### config.mk
export PLATFORM = asap7
export DESIGN_NAME = bus_arbiter
export DESIGN_NICKNAME = d
export VERILOG_FILES = /design/src/rtl/bus_pkg.sv /design/src/rtl/rr_pick.sv /design/src/rtl/bus_arbiter.sv
export SDC_FILE = /design/constraint.sdc
export NUM_CORES = 1
export LEC_CHECK = 0
export BUFFER_PORTS_ARGS = -buffer_cell BUFx2_ASAP7_75t_R
export CAP_MARGIN = 25
export CORE_UTILIZATION = 49
export CORNER = WC
export DETAILED_ROUTE_END_ITERATION = 7
export PLACE_DENSITY = 0.93
export SYNTH_ARGS = -nofsm -noshare
export SYNTH_HDL_FRONTEND = slang
export SYNTH_SLANG_ARGS = --single-unit
### constraint.sdc
# times in ps, capacitances in fF
create_clock -name clock -period 510 [get_ports clock]
set_input_delay 25.5 -clock clock [delete_from_list [all_inputs] [get_ports clock]]
set_output_delay 25.5 -clock clock [all_outputs]
set_load 5 [all_outputs]
### src/rtl/bus_pkg.sv
// bus_pkg: shared bus op encodings, widths and arbiter state type.
package bus_pkg;
    localparam logic [1:0] OP_IDLE  = 2'b00;
    localparam logic [1:0] OP_READ  = 2'b01;
    localparam logic [1:0] OP_WRITE = 2'b10;
    localparam logic [1:0] OP_RSVD  = 2'b11;
    localparam int ADR_W  = 16;
    localparam int DATA_W = 32;
    typedef enum logic [1:0] {IDLE, ISSUE, WAIT, DONE} state_t;
endpackage

### src/rtl/rr_pick.sv
// rr_pick: round-robin winner select, first eligible index at or after ptr_i.
module rr_pick #(
    parameter int N  = 4,
    parameter int IW = $clog2(N)
) (
    input  logic [N-1:0]  elig_i,
    input  logic [IW-1:0] ptr_i,
    output logic [N-1:0]  win_o,
    output logic          any_o
);
    // scan farthest-first so the closest eligible index to ptr_i overwrites last
    always_comb begin
        win_o = '0;
        for (int k = N - 1; k >= 0; k--)
            if (elig_i[(int'(ptr_i) + k) % N]) begin
                win_o = '0;
                win_o[(int'(ptr_i) + k) % N] = 1'b1;
            end
    end
    assign any_o = |elig_i;
endmodule

### src/rtl/bus_arbiter.sv
// bus_arbiter: round-robin arbiter that sequences one bus transaction per grant.
module bus_arbiter
    import bus_pkg::*;
#(
    parameter int N_MASTERS = 4,
    parameter int READ_LAT  = 2
) (
    input  logic                          clock,
    input  logic                          reset,
    input  logic [N_MASTERS-1:0]          req,
    input  logic [2*N_MASTERS-1:0]        req_op,
    input  logic [ADR_W*N_MASTERS-1:0]    req_adr,
    input  logic [DATA_W*N_MASTERS-1:0]   req_wdata,
    output logic [N_MASTERS-1:0]          gnt,
    output logic [N_MASTERS-1:0]          done,
    output logic [DATA_W-1:0]             rdata,
    output logic [1:0]                    bus_op,
    output logic [ADR_W-1:0]              bus_adr,
    output logic [DATA_W-1:0]             bus_wdata,
    input  logic [DATA_W-1:0]             bus_rdata
);
    localparam int IW = $clog2(N_MASTERS);

    state_t              state_q, state_d;
    logic [IW-1:0]       w_q, ptr_q, win_idx;
    logic [1:0]          op_q;
    logic [ADR_W-1:0]    adr_q;
    logic [DATA_W-1:0]   wdata_q, rdata_q;
    logic [3:0]          cnt_q;
    logic [N_MASTERS-1:0] elig, win;
    logic                any;

    for (genvar i = 0; i < N_MASTERS; i++) begin : g_elig
        assign elig[i] = req[i] & (req_op[2*i +: 2] == OP_READ || req_op[2*i +: 2] == OP_WRITE);
    end

    rr_pick #(.N(N_MASTERS)) u_pick (
        .elig_i(elig),
        .ptr_i (ptr_q),
        .win_o (win),
        .any_o (any)
    );

    always_comb begin
        win_idx = '0;
        for (int i = 0; i < N_MASTERS; i++)
            if (win[i]) win_idx = IW'(i);
    end

    always_ff @(posedge clock)
        if (reset) state_q <= IDLE;
        else       state_q <= state_d;

    always_comb begin
        state_d = state_q;
        unique case (state_q)
            IDLE:  state_d = any ? ISSUE : IDLE;
            ISSUE: state_d = (op_q == OP_WRITE) ? DONE : WAIT;
            WAIT:  state_d = (cnt_q == 4'd0) ? DONE : WAIT;
            DONE:  state_d = IDLE;
        endcase
    end

    always_comb begin
        gnt    = (state_q != IDLE) ? N_MASTERS'(1) << w_q : '0;
        done   = (state_q == DONE) ? N_MASTERS'(1) << w_q : '0;
        bus_op = (state_q == ISSUE) ? op_q : OP_IDLE;
    end

    // request fields are captured once in IDLE; later req changes cannot disturb the transaction
    always_ff @(posedge clock)
        if (reset) begin
            w_q     <= '0;
            ptr_q   <= '0;
            op_q    <= OP_IDLE;
            adr_q   <= '0;
            wdata_q <= '0;
            rdata_q <= '0;
            cnt_q   <= '0;
        end else begin
            if (state_q == IDLE && any) begin
                w_q     <= win_idx;
                op_q    <= req_op[2*win_idx +: 2];
                adr_q   <= req_adr[ADR_W*win_idx +: ADR_W];
                wdata_q <= req_wdata[DATA_W*win_idx +: DATA_W];
            end
            if (state_q == ISSUE)     cnt_q <= 4'(READ_LAT - 1);
            else if (state_q == WAIT) cnt_q <= cnt_q - 4'd1;
            if (state_q == WAIT && cnt_q == 4'd0) rdata_q <= bus_rdata;
            if (state_q == DONE) ptr_q <= (w_q == IW'(N_MASTERS - 1)) ? '0 : w_q + IW'(1);
        end

    assign rdata     = rdata_q;
    assign bus_adr   = adr_q;
    assign bus_wdata = wdata_q;
endmodule
==> flow_summary.toml, run 1 <==
[grt]
grt_pass1_wl_mm = 3.81
grt_pass1_vias = 8005
grt_max_degree = 54
grt_overflow_total = 0
grt_usage_pct = 12.4

[clocking]
cts.clk_slew.worst_paths_ps = 50
cts_tree = "built"
cts_resized = 0
hold_buffers = 66
clock_path_buffers = 2
cts_setup_buffers = 0
insertion_delay_ps = 99
cts_buffers = 9
root_buffer = "BUFx4"
cts_max_level = 3
clock-sinks = 92

[setup_path]
cp_slowest_cell = "DFFHQNx1"
worstSetupPathType = "register to register"
cp_slowest_stage_delay_ps = 91
crit_path_start_kind = "register"
critPathRequiredTime_ps = 606
path_common_cell = "AO32x1"
critPathArrivalTime_ps = 565
endpoint_kind = "register"
worstPathCellList = "INVx1, AO32x1, AO221x2, BUFx6f, AND2x2, OR3x1, AO32x1"
cp_max_fo = 34

[logic_synthesis]
synthesis.area_sq_um = 88.3
synth.avg_cell_area_sq_um = 0.109
synth_top_area_share_pct = 30.4
synth_top_area_cell = "DFFHQNx1"
yosysMostFrequentCell = "AND2x2"
ys_ff_latch = 92
synthTopCellsByCount = "AND2x2 (200), BUFx2 (115), OR3x1 (102)"
synth_cell_types = 28
ys_seq_area_share_pct = 30.4
synth_top_flop_cell = "DFFHQNx1"
synth_cells = 809
ys_warn_count = 1
synthTopCellsByArea = "DFFHQNx1 (30%), AND2x2 (20%), OR3x1 (10%), BUFx2 (9.5%), AO32x1 (7.0%)"
syn_nets = 1047
postSynth.asyncResetShare_pct = 0

[die]
ioPinCount = 328
core_sq_um = 177
start_util_pct = 49.9
num_rows = 49
die_y_um = 15.4
die_x_um = 15.4
die-area_sq_um = 238

[route]
route.m4.wl_um = 404
ant_nets = 0
via_per_inst = 6.85
first_iter_violations = 162
m3_length_mm = 1.09
wl_m2_um = 738
via_count = 8169
remaining_drc_errors = 0
firstDrtPassIters = 6
wl_per_cell_um = 2.07
wirelength_mm = 2.47

[finish]
stdcell_area_sq_um = 114
drive_above_1_share_pct = 62.3
num_antenna_cells = 0
nFillCells = 818
finalNonFillerCells = 1193
nNetsFinal = 1328
synthToLayoutAreaGrowth_pct = 28.6

[placement]
dp_hpwl_mm = 1.84
placed_area_sq_um = 106
port_buffers = 327
dp_worst_setup_slack_ps = 49.1
post-place-cells = 1111
gp_congestion = 0.581

[timing]
setup_ws_ps = 40.7
hold_viol = 0
setup_viol = 0
clock.fmax_ghz = 2.13
rsz0062_at_grt = "false"
skew_ps = 9.00
fin_crit_ps = 469
period_share_pct = 92.0
timing.final.max_slew_violations = 0
tightest_slew_ps = 178
fin_setup_tns_ps = 0
relSlewSlack_pct = 44.3

[power_and_ir_drop]
switchingPower_mw = 0.352
p_sw_share_pct = 38.9
p_clk_share_pct = 14.6
seqPwrFrac_pct = 32.4
ir_worst_vdd_v = 0.00262
total_power_mw = 0.905
internal-power_mw = 0.551
p_leak_nw = 1480
power.density_nw_per_um2 = 7970
comb_power_share_pct = 52.9

[status]
status = "finished, final reports clean"

[flow_run]
max_cap_viol_count = 0

[worst_hold_path]
hp-class = "input port to register"
==> area by class of cell <==
class	instances	area [sq um]	area share, %
clock buffer	11	1.79	1.58
clock inverter	5	1.44	1.27
inverter	92	4.02	3.54
multi-input combinational	480	46.1	40.6
sequential	92	26.8	23.6
tap	98	2.86	2.52
timing repair buffer	415	30.6	26.9
==> sequential cells by signal, indices dropped and copies added (netlist names) <==
| name | count |
|---|---|
| state_q | 2 |
| ptr_q | 2 |
| cnt_q | 4 |
| op_q | 2 |
| bus_wdata | 32 |
| rdata | 32 |
| bus_adr | 16 |
| w_q | 2 |
==> power groups by stage <==
stage	combinational [mW]	clock [mW]	sequential, mW
floorplan	0.422	0	0.296
global placement	0.464	0	0.301
detailed placement	0.469	0	0.302
CTS	0.477	0.133	0.294
global route	0.499	0.139	0.297
finish	0.479	0.133	0.294
==> cells by family (layout without fill, tap and decap cells) <==
group,count (synthesis),count (layout),synth area share (%)
AOI/OAI and AO/OA,137,137,17.4
DFF,92,92,30.4
buffers and inverters,237,523,17.4
and+or+nand+nor,335,335,33.4
xor gates and xnor gates,8,8,1.45
==> cell usage in the layout, fill, tap and decap left out, types with 2 or more instances in the layout <==
master	instances
AND2x2	200
AND3x1	14
AO21x1	35
AO32x1	53
AOI21x1	3
BUFx2	404
BUFx24	2
BUFx3	8
BUFx4	9
BUFx6f	2
CKINVDCx6p67	2
DFFHQNx1	92
INVx1	92
NAND2x1	10
NOR2x1	5
NOR3x1	2
OA211x2	37
OA21x2	3
OR3x1	102
XNOR2x2	4
XOR2x2	4
==> routing by layer <==
metal	share of wire [%]	GRT usage, %	vias to the layer above
M7	0	0	-
M6	0	0	0
M5	9.3	7.52	0
M4	16	7.32	209
M3	44	23.0	773
M2	30	23.4	4022
M1	-	-	3165
==> through the flow <==
stage          utilization (%)  hold slack (ps)
3_3_place_gp              59.6             68.1
3_5_place_dp              59.6             70.1
6_report                  64.1             3.92
4_1_cts                   64.1             1.51
5_1_grt                   64.1            0.506
2_1_floorplan                -             57.7
==> worst paths after layout <==
check / start / end / slack (ps) / cells after the start
worst min-delay path: reset / op_q[1] / 4 / 4
worst max register to register: ptr_q[1] / bus_wdata[28] / 41 / 7
worst max-delay path: ptr_q[1] / bus_wdata[28] / 41 / 7
worst min register to register: bus_wdata[5] / bus_wdata[5] / 94 / 2
==> critical path: cells and delay by family (launching register included) <==
| family | cells | cell delay [ps] |
|---|---|---|
| flops | 1 | 91 |
| compound gates | 3 | 188 |
| buf+inv | 2 | 89 |
| simple gates | 2 | 87 |
No activity file was read; power rests on OpenSTA's default activity.
==> run 2: changes to the inputs <==
--- a/config.mk
+++ b/config.mk
@@ -5,9 +5,10 @@
 export SDC_FILE = /design/constraint.sdc
 export NUM_CORES = 1
 export LEC_CHECK = 0
+export ABC_AREA = 1
 export BUFFER_PORTS_ARGS = -buffer_cell BUFx2_ASAP7_75t_R
 export CAP_MARGIN = 25
-export CORE_UTILIZATION = 49
+export CORE_UTILIZATION = 51
 export CORNER = WC
 export DETAILED_ROUTE_END_ITERATION = 7
 export PLACE_DENSITY = 0.93
==> constraint.sdc (replaced) <==
# times in ps, capacitances in fF
create_clock -name clock -period 510 [get_ports clock]
set_input_delay 102 -clock clock [delete_from_list [all_inputs] [get_ports clock]]
set_output_delay 102 -clock clock [all_outputs]
set_load 5 [all_outputs]
==> flow_summary.toml, run 2 <==
[clocking]
clock_path_buffers = 2
root_buffer = "BUFx4"
cts_max_level = 3
hold_buffers = 0
cts_buffers = 9
insertion_delay_ps = 102
cts.clk_slew.worst_paths_ps = 56
clock-sinks = 92
cts_tree = "built"

[die]
ioPinCount = 328
die_x_um = 16.2
num_rows = 52
die-area_sq_um = 264
core_sq_um = 199
start_util_pct = 51.9
die_y_um = 16.2

[route]
wl_per_cell_um = 2.06
first_iter_violations = 195
via_per_inst = 6.76
ant_nets = 0
via_count = 9660
remaining_drc_errors = 0
wirelength_mm = 2.94
firstDrtPassIters = 4

[timing]
fin_setup_tns_ps = -987
hold_viol = 0
period_share_pct = 105
relSlewSlack_pct = 28.1
clock.fmax_ghz = 1.86
tightest_slew_ps = 230
rsz0062_at_grt = "true"
setup_viol = 50
skew_ps = 9.07
setup_ws_ps = -27.5
timing.final.max_slew_violations = 0
hold_slack_ps = 25.0
fin_crit_ps = 538

[logic_synthesis]
synth_top_area_cell = "DFFHQNx1"
synth_top_area_share_pct = 25.9
postSynth.asyncResetShare_pct = 0
synth_cell_types = 25
synthesis.area_sq_um = 103
yosysMostFrequentCell = "INVx1"
ys_seq_area_share_pct = 25.9
synthTopCellsByArea = "DFFHQNx1 (26%), AOI21x1 (19%), OAI21x1 (13%), OA21x2 (11%), INVx1 (8.8%)"
ys_warn_count = 1
ys_ff_latch = 92
synth.avg_cell_area_sq_um = 0.109
syn_nets = 1187
synthTopCellsByCount = "INVx1 (209), AOI21x1 (167), OA21x2 (116)"
synth_cells = 949
synth_top_flop_cell = "DFFHQNx1"

[power_and_ir_drop]
p_leak_nw = 1840
ir_worst_vdd_v = 0.00275
total_power_mw = 0.991
power.density_nw_per_um2 = 6960

[placement]
dp_hpwl_mm = 2.19
dp_worst_setup_slack_ps = -49.2
gp_congestion = 0.570
port_buffers = 327

[setup_path]
crit_path_start_kind = "register"
reg2reg_slack_ps = -28
r2r-end = "bus_wdata[31]"
critPathRequiredTime_ps = 588
endpoint_kind = "register"
worstReg2RegStart = "ptr_q[0]"
r2r_cells = 14
worstSetupPathType = "register to register"
cp_max_fo = 15
critPathArrivalTime_ps = 615

[worst_hold_path]
worst_hold_path.endpoint = "rdata[25]"
whs_path_depth = 2
hp-start = "bus_rdata[25]"
hp-class = "input port to register"

[grt]
grt_overflow_total = 0
grt_pass1_wl_mm = 4.52
grt_max_degree = 55
grt_pass1_vias = 9571
grt_usage_pct = 13.1

[finish]
num_antenna_cells = 0
nNetsFinal = 1557
drive_above_1_share_pct = 49.1
layout_commonest_cell = "BUFx2"
fin_util_pct = 71.4
layout_common_cells = "BUFx2 (357), INVx1 (200), AOI21x1 (167), OA21x2 (116), OAI21x1 (113)"
synthToLayoutAreaGrowth_pct = 37.6

[status]
status = "finished, violations left"
violations = "negative setup slack"

[flow_run]
max_cap_viol_count = 0
[run 2: cell types whose count changed in the layout (fill, tap and decap cells not counted), sizes merged, moves of 29 or more]
cell and delta:
AND2 -147, AO32 -53, AOI21 +164, INV +120, NOR2 +29, OA21 +113
OA211 -33, OAI21 +113, OR3 -101
[run 2: worst max-delay path, cell delays in order (launching register included)]
cell,delay (ps)
DFFHQNx1,90
BUFx6f,38
INVx5,14
BUFx6f,27
AOI21x1,26
OAI21x1,25
NAND2x2,30
OR2x2,39
OAI21x1,28
NOR2x2,37
BUFx6f,46
BUFx12f,36
AND2x2,34
OAI21x1,16
AOI21x1,18
[run 2: stage by stage]
step	std cells	area (sq um)
6_report	1428	142
5_1_grt	1428	142
4_1_cts	1414	140
3_5_place_dp	1372	131
3_3_place_gp	1372	131
2_1_floorplan	949	105
[run 2: layer usage]
layer / track usage, % / wire, um / up-vias
M7: 0 / 0 / -
M6: 0 / 0 / 0
M5: 5.97 / 233 / 0
M4: 4.84 / 393 / 216
M3: 26.1 / 1400 / 771
M2: 27.2 / 911 / 4891
M1: - / - / 3782
[run 2: logic make-up (layout without fill, tap and decap cells)]
| family | count (synthesis) | count (layout) | synth area share [%] |
|---|---|---|---|
| buffers and inverters | 286 | 661 | 15.1 |
| DFF | 92 | 92 | 25.9 |
| AOI/OAI and AO/OA | 456 | 456 | 48.2 |
| and+or+nand+nor | 115 | 115 | 10.8 |
[run 2: area by class of cell]
| class | count | area [sq um] |
|---|---|---|
| inverters | 211 | 9.51 |
| clock inverters | 7 | 1.95 |
| clock buffers | 9 | 0.919 |
| repair buffers | 434 | 38.4 |
| well taps | 104 | 3.03 |
| flip-flops and latches | 92 | 26.8 |
| multi-input cells | 571 | 61.6 |
| fillers | 864 | 57.1 |
[run 2: repair_timing]
action	CTS	global route
hold endpoints to repair	0	0
setup buffers	15	11
cloned	11	3
pin swaps	11	17
resized for setup	61	26
setup endpoints to repair	50	51
[run 2: power breakdown]
part	total [mW]	internal [mW]	switching, mW	leakage (nW)
Clock	0.112	0.0366	0.0757	33.5
Sequential	0.262	0.240	0.0217	252
Combinational	0.617	0.274	0.342	1560
[run 2: how the worst max path moves through the flow]
| stage | cells past startpoint | to | slack, ps | from |
|---|---|---|---|---|
| 2_1_floorplan | 13 | bus_adr[10] | -2 | req_op[4] |
| 3_3_place_gp | 13 | bus_adr[1] | -40 | req_op[2] |
| 3_5_place_dp | 12 | bus_adr[1] | -49 | req_op[2] |
| 4_1_cts | 14 | bus_wdata[25] | -18 | ptr_q[0] |
| 5_1_grt | 15 | bus_wdata[24] | -44 | ptr_q[0] |
| 6_report | 14 | bus_wdata[31] | -28 | ptr_q[0] |
==> run 3: changes to the inputs <==
--- a/config.mk
+++ b/config.mk
@@ -8,10 +8,13 @@
 export ABC_AREA = 1
 export BUFFER_PORTS_ARGS = -buffer_cell BUFx2_ASAP7_75t_R
 export CAP_MARGIN = 25
-export CORE_UTILIZATION = 51
+export CELL_PAD_IN_SITES_DETAIL_PLACEMENT = 0
+export CELL_PAD_IN_SITES_GLOBAL_PLACEMENT = 2
+export CORE_UTILIZATION = 29
 export CORNER = WC
 export DETAILED_ROUTE_END_ITERATION = 7
 export PLACE_DENSITY = 0.93
+export SETUP_SLACK_MARGIN = 2.0
 export SYNTH_ARGS = -nofsm -noshare
 export SYNTH_HDL_FRONTEND = slang
 export SYNTH_SLANG_ARGS = --single-unit
==> flow_summary.toml, run 3 (synthesis gave the netlist of run 2 again) <==
[setup_path]
r2r-end = "bus_adr[1]"
critPathArrivalTime_ps = 611
worstSetupPathType = "register to register"
cp_slowest_cell = "DFFHQNx1"
reg2reg_slack_ps = -22
cp_max_fo = 10
endpoint_kind = "register"
worstReg2RegStart = "ptr_q[0]"
worstPathCellList = "BUFx6f, INVx4, NOR2x2, NAND3x1, NAND2x1, NOR2x2, OAI21x1, BUFx2, OAI21x1, NOR2x1, BUFx6f, BUFx6f, AOI21x1, AOI21x1, AOI21x1"
crit_path_start_kind = "register"
r2r_cells = 15
critPathRequiredTime_ps = 589
cp_slowest_stage_delay_ps = 87

[timing]
rsz0062_at_grt = "true"
timing.final.max_slew_violations = 0
relSlewSlack_pct = 27.4
setup_viol = 50
period_share_pct = 104
tightest_slew_ps = 232
clock.fmax_ghz = 1.88
fin_crit_ps = 532
fin_setup_tns_ps = -826
skew_ps = 9.15
setup_ws_ps = -22.3
hold_viol = 0
hold_slack_ps = 29.4

[route]
wl_per_cell_um = 2.06
wl_m2_mm = 1.10
route.m4.wl_um = 292
wirelength_mm = 2.97
via_count = 9070
first_iter_violations = 92
m3_length_mm = 1.32
via_per_inst = 6.28
firstDrtPassIters = 4
remaining_drc_errors = 0
ant_nets = 0

[worst_hold_path]
worst_hold_path.endpoint = "rdata[29]"
hp-class = "input port to register"
whs_path_depth = 2
hp-start = "bus_rdata[29]"

[flow_run]
max_cap_viol_count = 0

[finish]
fin_util_pct = 39.4
layout_common_cells = "BUFx2 (360), INVx1 (199), AOI21x1 (167), OA21x2 (116), OAI21x1 (113)"
seq_area_sq_um = 26.8
nFillCells = 1863
multi_input_area_sq_um = 61.3
stdcell_area_sq_um = 138
num_antenna_cells = 0
finalNonFillerCells = 1445
layout_commonest_cell = "BUFx2"
nNetsFinal = 1540
synthToLayoutAreaGrowth_pct = 33.8
drive_above_1_share_pct = 48.3

[power_and_ir_drop]
total_power_mw = 0.951
power.density_nw_per_um2 = 6870
ir_worst_vdd_v = 0.00169
p_leak_nw = 1750

[status]
violations = "negative setup slack"
status = "finished, violations left"

[die]
die-area_sq_um = 436
core_sq_um = 351
ioPinCount = 328
num_rows = 69
die_y_um = 20.9
die_x_um = 20.9
start_util_pct = 29.5

[placement]
dp_hpwl_mm = 2.44
port_buffers = 327
gp_congestion = 0.568
placed_area_sq_um = 135
post-place-cells = 1424
dp_worst_setup_slack_ps = -50.0

[clocking]
root_buffer = "BUFx4"
hold_buffers = 0
clock_path_buffers = 2
cts_max_level = 3
cts_tree = "built"
clock-sinks = 92
cts_buffers = 9
insertion_delay_ps = 101
cts.clk_slew.worst_paths_ps = 49

[grt]
grt_pass1_vias = 9147
grt_max_degree = 55
grt_pass1_wl_mm = 4.58
grt_usage_pct = 8.26
grt_overflow_total = 0
run 3: cell type report:
type	instances	area share (%)
timing repair buffer	417	25.1
sequential	92	19.4
clock buffer	13	1.26
multi-input combinational	571	44.3
inverter	211	6.87
tap	138	2.91
clock inverter	3	0.211
run 3: report_power, final:
group,switching [mW],internal (mW),leakage (nW)
Combinational,0.329,0.243,1470
Sequential,0.0209,0.240,252
Clock,0.0632,0.0539,36.8
Total,0.413,0.537,1750
run 3: how the worst max path moves through the flow:
stage | startpoint | to | slack (ps) | cells past startpoint
finish | ptr_q[0] | bus_adr[1] | -22 | 15
global route | ptr_q[1] | bus_wdata[7] | -45 | 15
CTS | ptr_q[1] | bus_wdata[6] | -22 | 15
detailed placement | req_op[5] | bus_adr[6] | -50 | 12
global placement | req_op[6] | bus_wdata[7] | -46 | 15
floorplan | req_op[4] | bus_adr[10] | -2 | 13
run 3: critical path, delay by kind of cell (launching register included):
kind                   cells  cell delay, ps
AND/OR/NAND/NOR            5             134
AO/OA/AOI/OAI              5             101
buffers and inverters      5             181
flip-flops                 1              87
run 3: per-layer routing:
layer | global-route usage (%) | up-vias | share of wire (%)
M1 | - | 3748 | -
M2 | 17.1 | 4598 | 37
M3 | 15.6 | 505 | 44
M4 | 3.55 | 215 | 9.8
M5 | 4.31 | 2 | 8.8
M6 | 0 | 2 | 0
M7 | 0.117 | - | 0.17
run 3: repair_timing:
action / in CTS / in global routing
resized for setup: 22 / 8
pin swaps: 2 / 1
gates cloned: 0 / 0
setup buffers: 3 / 2
setup endpoints to repair: 50 / 52
